==> src/rtl/led_mode_ctrl.sv <==
// LED pattern controller: a debounced 2-bit mode switch selects off, blink,
// shift or bounce patterns, stepped once per prescaler tick.
module led_mode_ctrl #(
    parameter int LED_NUM   = 8,
    parameter int TICK_DIV  = 1000,
    parameter int DEB_TICKS = 4
) (
    input  logic               clk,
    input  logic               rst,
    input  logic [1:0]         i_sw,
    output logic [LED_NUM-1:0] o_led,
    output logic [1:0]         o_mode,
    output logic               o_tick
);

    localparam int DIV_W = $clog2(TICK_DIV);
    localparam int DEB_W = (DEB_TICKS > 1) ? $clog2(DEB_TICKS) : 1;
    localparam logic [DIV_W-1:0] DIV_MAX = DIV_W'(TICK_DIV - 1);
    localparam logic [DEB_W-1:0] DEB_MAX = DEB_W'(DEB_TICKS - 1);

    typedef enum logic [1:0] {
        MODE_OFF    = 2'd0,
        MODE_BLINK  = 2'd1,
        MODE_SHIFT  = 2'd2,
        MODE_BOUNCE = 2'd3
    } mode_t;

    logic [DIV_W-1:0]   div_cnt_reg;
    logic [1:0]         sw_meta_reg;
    logic [1:0]         sw_s_reg;
    logic [1:0]         cand_reg;
    logic [DEB_W-1:0]   deb_cnt_reg, deb_cnt_next;
    mode_t              mode_reg, mode_next;
    logic [LED_NUM-1:0] led_reg, led_next;
    logic               dir_up_reg, dir_up_next;
    logic               tick;
    logic               load;
    logic [LED_NUM-1:0] bounce_step;

    assign tick        = (div_cnt_reg == DIV_MAX);
    assign bounce_step = dir_up_reg ? (led_reg << 1) : (led_reg >> 1);

    always_ff @(posedge clk) begin
        if (rst) begin
            div_cnt_reg <= '0;
            sw_meta_reg <= '0;
            sw_s_reg    <= '0;
            cand_reg    <= '0;
            deb_cnt_reg <= '0;
            mode_reg    <= MODE_OFF;
            led_reg     <= '0;
            dir_up_reg  <= 1'b1;
        end else begin
            div_cnt_reg <= tick ? '0 : div_cnt_reg + DIV_W'(1);
            sw_meta_reg <= i_sw;
            sw_s_reg    <= sw_meta_reg;
            cand_reg    <= sw_s_reg;
            deb_cnt_reg <= deb_cnt_next;
            mode_reg    <= mode_next;
            led_reg     <= led_next;
            dir_up_reg  <= dir_up_next;
        end
    end

    always_comb begin
        deb_cnt_next = deb_cnt_reg;
        mode_next    = mode_reg;
        led_next     = led_reg;
        dir_up_next  = dir_up_reg;
        load         = 1'b0;

        // A changing candidate restarts the stability window; an already
        // accepted candidate keeps the counter parked at zero.
        if (sw_s_reg != cand_reg) begin
            deb_cnt_next = '0;
        end else if (cand_reg == mode_reg) begin
            deb_cnt_next = '0;
        end else if (tick) begin
            if (deb_cnt_reg == DEB_MAX) begin
                load         = 1'b1;
                mode_next    = mode_t'(cand_reg);
                deb_cnt_next = '0;
            end else begin
                deb_cnt_next = deb_cnt_reg + DEB_W'(1);
            end
        end

        if (load) begin
            dir_up_next = 1'b1;
            case (mode_next)
                MODE_OFF:   led_next = '0;
                MODE_BLINK: led_next = '1;
                default:    led_next = LED_NUM'(1);
            endcase
        end else if (tick) begin
            case (mode_reg)
                MODE_OFF:   led_next = '0;
                MODE_BLINK: led_next = ~led_reg;
                MODE_SHIFT: led_next = {led_reg[LED_NUM-2:0], led_reg[LED_NUM-1]};
                default: begin
                    // Flip direction as soon as an end is reached so the
                    // end position is shown for exactly one tick.
                    led_next = bounce_step;
                    if (bounce_step[LED_NUM-1])
                        dir_up_next = 1'b0;
                    else if (bounce_step[0])
                        dir_up_next = 1'b1;
                end
            endcase
        end
    end

    assign o_led  = led_reg;
    assign o_mode = mode_reg;
    assign o_tick = tick;

endmodule
==> config.mk <==
export PLATFORM = ihp-sg13g2
export DESIGN_NAME = led_mode_ctrl
export DESIGN_NICKNAME = d
export VERILOG_FILES = /design/src/rtl/led_mode_ctrl.sv
export SDC_FILE = /design/constraint.sdc
export NUM_CORES = 1
export LEC_CHECK = 0
export BUFFER_PORTS_ARGS = -buffer_cell sg13g2_buf_2
export CORE_MARGIN = 20
export CORE_UTILIZATION = 50
export DETAILED_ROUTE_END_ITERATION = 10
export GPL_ROUTABILITY_DRIVEN = 0
export PLACE_DENSITY = 0.69
export SLEW_MARGIN = 20
export SYNTH_ARGS = -nofsm -noshare
export SYNTH_HDL_FRONTEND = slang
export SYNTH_SLANG_ARGS = --single-unit
==> constraint.sdc <==
create_clock -name clk -period 3.4 [get_ports clk]
set_clock_uncertainty 0.2 [all_clocks]
set_input_delay 0.17 -clock clk [delete_from_list [all_inputs] [get_ports clk]]
set_output_delay 0.17 -clock clk [all_outputs]
set_load 0.02 [all_outputs]
==> results.cfg, run 1 <==
[worst_setup_path]
critPathMaxStageDelay_ps = 320
crit_path_start_kind = register
crit_start = div_cnt_reg[5]
cp_data_required_time_ps = 3290
cp_data_arrival_time_ps = 1730
endpoint_kind = register
cp_max_fo = 8
crit_path_end = o_led[7]
r2r-end = o_led[7]
critPathKind = reg -> reg
slowest_stage = nor4_2
ff2ff_path_depth = 7
crit_chain = nand4_1 -> nor4_2 -> buf_1 -> nand4_1 -> buf_1 -> a21oi_1 -> nor3_1
r2r_start = div_cnt_reg[5]
r2r_setup_slack_ps = 1560

[placement]
post-place-cells = 205
post-place-ws_ps = 1570
portBuffers = 14
dpl.hpwl_um = 3170

[timing]
fin_tns_setup_ps = 0
fin_ws_ps = 1560
grt_setup_unrepaired = false
slew_headroom_pct = 86.0
fin_crit_sh_pct = 54.2
hold_violations = 0
max_freq_mhz = 542
drv_fanout = 0
finalMaxSlewViolations = 0
fin_crit_ps = 1840
worst_slew_pin_slew_ps = 352
final-setup-viol-count = 0

[cts]
clk_latency_ps = 210
cts_buffer_depth = 2
clk_pin_slew_ps = 40
cts_buffers = 9
clock-sinks = 29
root_buffer = buf_4
post-cts-setup-buffers = 0
cts_tree = built
htreeDepth = 3

[floorplanning]
coreArea_um2 = 5340
die_x_um = 115
ios = 15
die_area_um2 = 13200
rows = 19
nWellTaps = 0
start_util_pct = 52.6
dieHeight_um = 115

[global_routing]
top_usage_layer = Metal2
grt_max_degree = 9
grt_first_pass_wirelength_um = 7140
grt_use_metal3_pct = 7.64
grt_use_metal2_pct = 12.8
grt_usage_pct = 5.03
grt_pass1_vias = 1235
antenna_found_initial = 0
grt_overflow = 0
grt_use_metal4_pct = 0.336

[final_layout]
nets = 223
drive_gt1_share_pct = 10.9
final_cells = 220
n_antenna_cell = 0
post-route-util_pct = 62.4
final_cell_mix = dfrbpq_1, tiehi, nor2b_1, nor2_1
largest_reg_flops = 10
syn_to_final_growth_pct = 18.6

[run]
drv_cap = 0

[route]
ant_nets = 0
drt-total-wl_um = 4240
vias_per_cell = 5.36
drc_errors = 0
first_pass_iters = 4
routedWlPerCell_um = 19.3
drtIter0Drc = 86
vias = 1180

[min_path]
hp-class = reg -> reg
holdPathStages = 1

[power]
p_leak_nw = 138
power_density_nw_per_um2 = 199
ir_drop_uv = 1500
design_power_total_w = 0.000664

[logic_synthesis]
yosysWarnings = 1
synth_cell_type_count = 25
synth_cells = 161
syn_area_um2 = 2810
synth-seq-area-share_pct = 50.5
postSynthRegisterBits = 29
avgSynthCellArea_um2 = 17.5

[run_status]
status = finished, final reports clean
metal layers:
| layer | routed length (um) | vias up | part of all wire, % |
|---|---|---|---|
| Metal4 | 104 | 0 | 2.5 |
| Metal3 | 1780 | 17 | 42 |
| Metal1 | - | 661 | - |
| Metal5 | 0 | - | 0 |
| Metal2 | 2350 | 502 | 55 |
stage by stage:
stage | hold WS (ps) | cell area (um^2)
finish | 67.2 | 3340
detailed placement | 60.8 | 3140
floorplan | 46.4 | 3020
CTS | 71.1 | 3340
global placement | 52.9 | 3140
global route | 78.3 | 3340
worst max-delay path: cells and delay by family, from the launching register on:
| kind | cells | cell delay, ps |
|---|---|---|
| and+or+nand+nor | 4 | 810 |
| DFF | 1 | 230 |
| AOI/OAI and AO/OA | 1 | 100 |
| buffers and inverters | 2 | 380 |
cells by family (layout without fill, tap and decap cells):
kind of cell              Yosys count  in the layout  synth area share (%)
xor gates and xnor gates           12             12                  6.19
DFF                                29             29                  50.5
other                               1             29                 0.258
AOI/OAI and AO/OA                  20             20                  6.77
and+or+nand+nor                    74             74                  23.9
buffers and inverters              11             42                  3.29
muxes                              14             14                  9.03
layout make-up:
cell class | count | area, um^2
flip-flops and latches | 29 | 1420
clock inverters | 3 | 16.3
fillers | 282 | 2010
multi-input cells | 120 | 1290
repair buffers | 28 | 256
inverters | 2 | 10.9
tie cells | 29 | 210
clock buffers | 9 | 131
worst min path at each step:
stage               slack (ps)           to            from
finish                      70  sw_s_reg[1]  sw_meta_reg[1]
global route                80  sw_s_reg[1]  sw_meta_reg[1]
CTS                         70  sw_s_reg[0]  sw_meta_reg[0]
detailed placement          60  sw_s_reg[1]  sw_meta_reg[1]
global placement            50  sw_s_reg[0]  sw_meta_reg[0]
floorplan                   50  sw_s_reg[0]  sw_meta_reg[0]
what timing repair did:
action | 4_1_cts | 5_1_grt
endpoints found under the setup margin | 0 | 0
hold buffers | 3 | 0
resized for setup | 0 | 0
hold endpoints to repair | 4 | 0
where the power goes:
part	total [W]	internal, W	switching, W
logic	0.0000174	0.00000749	0.00000990
registers	0.000468	0.000466	0.00000278
clock network	0.000178	0.0000991	0.0000790
total	0.000664	0.000572	0.0000916
synth_stat cells, drive strengths merged:
master,count,area share (%)
dfrbpq,29,51
nor4,1,0.77
nand3,4,1.3
xor2,6,3.1
a21oi,11,3.5
nor2b,17,5.5
o21ai,7,2.3
a21o,1,0.45
a221oi,1,0.52
nor2,16,4.1
nand2,6,1.5
buf,9,2.9
or3,1,0.45
nor3,13,4.2
nand4,5,1.9
tiehi,1,0.26
and3,2,0.90
or2,1,0.32
inv,2,0.39
mux2,14,9.0
xnor2,6,3.1
nand2b,6,1.9
nand3b,1,0.45
or4,1,0.52
Note: power is estimated with default switching activity, not from simulation.
==> inputs of run 2 (changes only) <==
==> constraint.sdc (replaced) <==
create_clock -name clk -period 1.77 [get_ports clk]
set_clock_uncertainty 0.2 [all_clocks]
set_input_delay 0.0885 -clock clk [delete_from_list [all_inputs] [get_ports clk]]
set_output_delay 0.0885 -clock clk [all_outputs]
set_load 0.02 [all_outputs]
==> run 2 against run 1 <==
Worst hold slack worse by 1.8 ps. Clock power grew 96%. First-iteration DRC count up 20%. Utilization grew 0.31 points. Global-route usage rose by 0.24 points. Wire length increased by 2.6%. Via count increased by 1.5%. Worst setup slack lost 1400 ps. Clock-buffer cell count did not move. Sequential share of layout area shrank 0.21 points. Register-to-register slack worse by 1400 ps. Sequential power up 92%. Critical endpoint is now o_tick.
==> results.cfg, run 2 (synthesized netlist as in run 1, its figures left out) <==
[route]
vias = 1198
routedWlPerCell_um = 19.6
first_pass_iters = 4
dr_wl_metal3_um = 1890
vias_per_cell = 5.40
drc_errors = 0
drtIter0Drc = 103
drt-total-wl_um = 4350
wl_metal4_um = 56
wl_metal2_um = 2400
ant_nets = 0

[placement]
post-place-ws_ps = 221
portBuffers = 14
dpl.hpwl_um = 3230

[global_routing]
antenna_found_initial = 0
grt_first_pass_wirelength_um = 7380
grt_max_degree = 9
grt_overflow = 0
grt_usage_pct = 5.27
grt_pass1_vias = 1248

[timing]
grt_setup_unrepaired = false
hold_violations = 0
slew_headroom_pct = 83.6
fin_ws_ps = 149
finalMaxSlewViolations = 0
worst_slew_pin_slew_ps = 412
fin_tns_setup_ps = 0
fin_crit_ps = 1620
fin_crit_sh_pct = 91.6
drv_fanout = 0
max_freq_mhz = 617
final-setup-viol-count = 0

[floorplanning]
nWellTaps = 0
rows = 19
coreArea_um2 = 5340
die_x_um = 115
start_util_pct = 52.6
die_area_um2 = 13200
ios = 15
dieHeight_um = 115

[min_path]
hold_start = sw_meta_reg[1]
hp-class = reg -> reg
holdPathStages = 1
min_to = sw_s_reg[1]

[cts]
root_buffer = buf_4
cts_tree = built
cts_buffers = 9
clk_latency_ps = 220
htreeDepth = 3
clock-sinks = 29
cts_buffer_depth = 2
clk_pin_slew_ps = 40

[final_layout]
largest_reg_flops = 10
post-route-util_pct = 62.8
final_cell_mix = dfrbpq_1, tiehi, nor2b_1, nor2_1, buf_2
n_antenna_cell = 0
syn_to_final_growth_pct = 19.2
nets = 225
drive_gt1_share_pct = 11.3

[worst_setup_path]
r2r_setup_slack_ps = 180
cp_data_arrival_time_ps = 1330
cp_max_fo = 7
critPathKind = reg -> out
r2r-end = o_led[2]
r2r_start = div_cnt_reg[5]
ff2ff_path_depth = 6
cp_data_required_time_ps = 1480
crit_path_start_kind = register
endpoint_kind = primary output

[power]
p_leak_nw = 137
ir_drop_uv = 3100
design_power_total_w = 0.00128
power_density_nw_per_um2 = 382

[run_status]
status = finished, final reports clean

[run]
drv_cap = 0
-- run 2: per-layer routing --
metal | GRT usage [%] | share of wire [%]
Metal2 | 14.0 | 55
Metal3 | 7.89 | 43
Metal4 | 0 | 1.3
Metal5 | 0 | 0
-- run 2: critical path, cell delays in order (launching register included) --
cell	delay [ps]
dfrbpq_1	220
nand4_1	190
nor4_2	230
buf_2	170
buf_1	160
buf_2	140
-- run 2: worst max-delay path by stage --
stage          depth (start not counted)      startpoint         to
2_1_floorplan                          6  div_cnt_reg[5]  o_mode[1]
3_3_place_gp                           6  div_cnt_reg[5]   o_led[2]
3_5_place_dp                           6  div_cnt_reg[5]   o_led[2]
4_1_cts                                5  div_cnt_reg[5]     o_tick
5_1_grt                                5  div_cnt_reg[5]     o_tick
6_report                               5  div_cnt_reg[5]     o_tick
-- run 2: per-stage QoR --
stage | cells | area (um^2) | hold WS [ps]
finish | 222 | 3350 | 65.4
global route | 222 | 3350 | 74.8
global placement | 207 | 3160 | 43.9
CTS | 222 | 3350 | 70.6
floorplan | 189 | 3020 | -21.4
detailed placement | 207 | 3160 | 45.8
-- run 2: final cells by class --
type / count / area (um^2)
Clock buffer: 9 / 131
Fill cell: 295 / 1990
Sequential cell: 29 / 1420
Timing Repair Buffer: 30 / 272
Clock inverter: 3 / 16.3
Tie cell: 29 / 210
Multi-Input combinational cell: 120 / 1290
Inverter: 2 / 10.9
-- run 2: timing repair --
action	in CTS	in global routing
hold buffers	3	0
hold endpoints to repair	12	0
setup buffers	0	0
endpoints found under the setup margin	0	1
resized for setup	0	1
-- run 2: report_power, final --
group / switching (W) / total [W] / internal, W
Combinational: 0.0000186 / 0.0000330 / 0.0000144
Sequential: 0.00000549 / 0.000900 / 0.000894
Clock: 0.000158 / 0.000348 / 0.000190
==> inputs of run 3 (changes only) <==
--- a/config.mk
+++ b/config.mk
@@ -7,10 +7,10 @@
 export LEC_CHECK = 0
 export BUFFER_PORTS_ARGS = -buffer_cell sg13g2_buf_2
 export CORE_MARGIN = 20
-export CORE_UTILIZATION = 50
+export CORE_UTILIZATION = 58
 export DETAILED_ROUTE_END_ITERATION = 10
 export GPL_ROUTABILITY_DRIVEN = 0
-export PLACE_DENSITY = 0.69
+export PLACE_DENSITY = 0.78
 export SLEW_MARGIN = 20
 export SYNTH_ARGS = -nofsm -noshare
 export SYNTH_HDL_FRONTEND = slang
==> run 3 against run 2 <==
Cell count is 0.45% higher. Non-clock buffer count up 1. Global-route usage up 0.14 points. Clock power decreased by 28%. Sequential power barely moved. Critical path depth up 1. First-iteration DRC count is 19% lower. Cell area down 1.2%. Via count increased by 0.75%. Sequential share of layout area increased by 0.53 points. Flip-flop and latch count unchanged. Combinational power about the same. Critical endpoint unchanged. Largest power group unchanged. Highest routed layer unchanged.
==> results.cfg, run 3 (synthesized netlist as in run 1, its figures left out) <==
[timing]
fin_crit_sh_pct = 93.4
max_freq_mhz = 605
worst_slew_pin_slew_ps = 330
fin_crit_ps = 1650
slew_headroom_pct = 86.9
finalMaxSlewViolations = 0
drv_fanout = 0
final-setup-viol-count = 0
hold_violations = 0

[final_layout]
largest_reg_flops = 10
drive_gt1_share_pct = 11.2
fin_area_um2 = 3310
final_cell_mix = dfrbpq_1, tiehi, buf_2, nor2b_1, nor2_1
final_cells = 223
nets = 226
post-route-util_pct = 74.6
syn_to_final_growth_pct = 17.7
n_antenna_cell = 0

[worst_setup_path]
endpoint_kind = primary output
cp_data_required_time_ps = 1480
crit_path_end = o_tick
r2r-end = o_led[5]
crit_chain = nand4_1 -> buf_2 -> nor4_2 -> buf_1 -> buf_1 -> buf_2
slowest_stage = dfrbpq_1
r2r_start = div_cnt_reg[6]
crit_path_start_kind = register
r2r_setup_slack_ps = 210
cp_data_arrival_time_ps = 1370
critPathMaxStageDelay_ps = 220
ff2ff_path_depth = 7
cp_max_fo = 8
critPathKind = reg -> out
crit_start = div_cnt_reg[6]

[floorplanning]
rows = 17
ios = 15
die_x_um = 110
coreArea_um2 = 4440
start_util_pct = 63.3
nWellTaps = 0
dieHeight_um = 110
die_area_um2 = 12000

[route]
drtIter0Drc = 83
routedWlPerCell_um = 19.7
vias = 1207
ant_nets = 0
drt-total-wl_um = 4390
drc_errors = 0
vias_per_cell = 5.41
first_pass_iters = 4

[global_routing]
antenna_found_initial = 0
grt_max_degree = 9
grt_first_pass_wirelength_um = 7160
grt_overflow = 0
grt_usage_pct = 5.41
grt_pass1_vias = 1228

[placement]
portBuffers = 14
postPlaceCellArea_um2 = 3150
dpl.hpwl_um = 3240
post-place-cells = 206

[run]
drv_cap = 0

[cts]
cts_buffers = 9
root_buffer = buf_2
clock-sinks = 29
cts_buffer_depth = 2
htreeDepth = 3
clk_latency_ps = 230
clk_pin_slew_ps = 50
cts.repair.resized = 0
cts_tree = built

[power]
p_leak_nw = 85.2
power_density_nw_per_um2 = 356
ir_drop_uv = 3050
design_power_total_w = 0.00118

[run_status]
status = finished, final reports clean

[min_path]
hold_start = sw_meta_reg[0]
hp-class = reg -> reg
[run 3: cell types whose count changed in the layout (fill, tap and decap cells not counted)]
cell   delta
buf_1     +1
buf_2     +9
buf_4     -9
[run 3: final cells by class]
class	count	area, um^2
fill	205	1130
tie	29	210
sequential	29	1420
timing repair buffer	31	279
inverter	2	10.9
clock inverter	3	16.3
clock buffer	9	81.6
multi-input combinational	120	1290
[run 3: layer usage]
layer / global-route usage (%) / up-vias / wire length, um / part of all wire [%]
Metal5: 0 / - / 0 / 0
Metal4: 0.316 / 0 / 131 / 3.0
Metal3: 7.68 / 22 / 1750 / 40
Metal2: 14.6 / 518 / 2510 / 57
Metal1: - / 667 / - / -
[run 3: metrics by stage]
step | worst slack, ps | hold WS, ps | setup TNS (ps)
5_1_grt | -21.9 | 79.8 | -21.9
3_3_place_gp | 239 | 41.1 | 0
6_report | 116 | 61.1 | 0
3_5_place_dp | 199 | 43.9 | 0
4_1_cts | 61.4 | 66.5 | 0
2_1_floorplan | 287 | -21.4 | 0
[run 3: report_power, final]
group          switching [W]   total, W  internal, W
sequential        0.00000568   0.000897     0.000891
combinational      0.0000187  0.0000331    0.0000144
clock               0.000146   0.000250     0.000104
total               0.000170    0.00118      0.00101
[run 3: worst min path at each step]
stage,end,slack (ps),cells past startpoint
CTS,sw_s_reg[0],70,1
global placement,sw_meta_reg[0],40,2
global route,sw_s_reg[0],80,1
finish,sw_s_reg[0],60,1
detailed placement,sw_meta_reg[1],40,2
floorplan,sw_meta_reg[0],-20,1
[run 3: timing repair]
action / 4_1_cts / 5_1_grt
setup buffers: 0 / 2
hold buffers: 3 / 0
hold endpoints to repair: 12 / 0
endpoints found under the setup margin: 0 / 1
[run 3: worst max-delay path: cells and delay by family, from the launching register on]
family	cells	cell delay [ps]
buffers and inverters	4	580
and+or+nand+nor	2	330
DFF	1	220
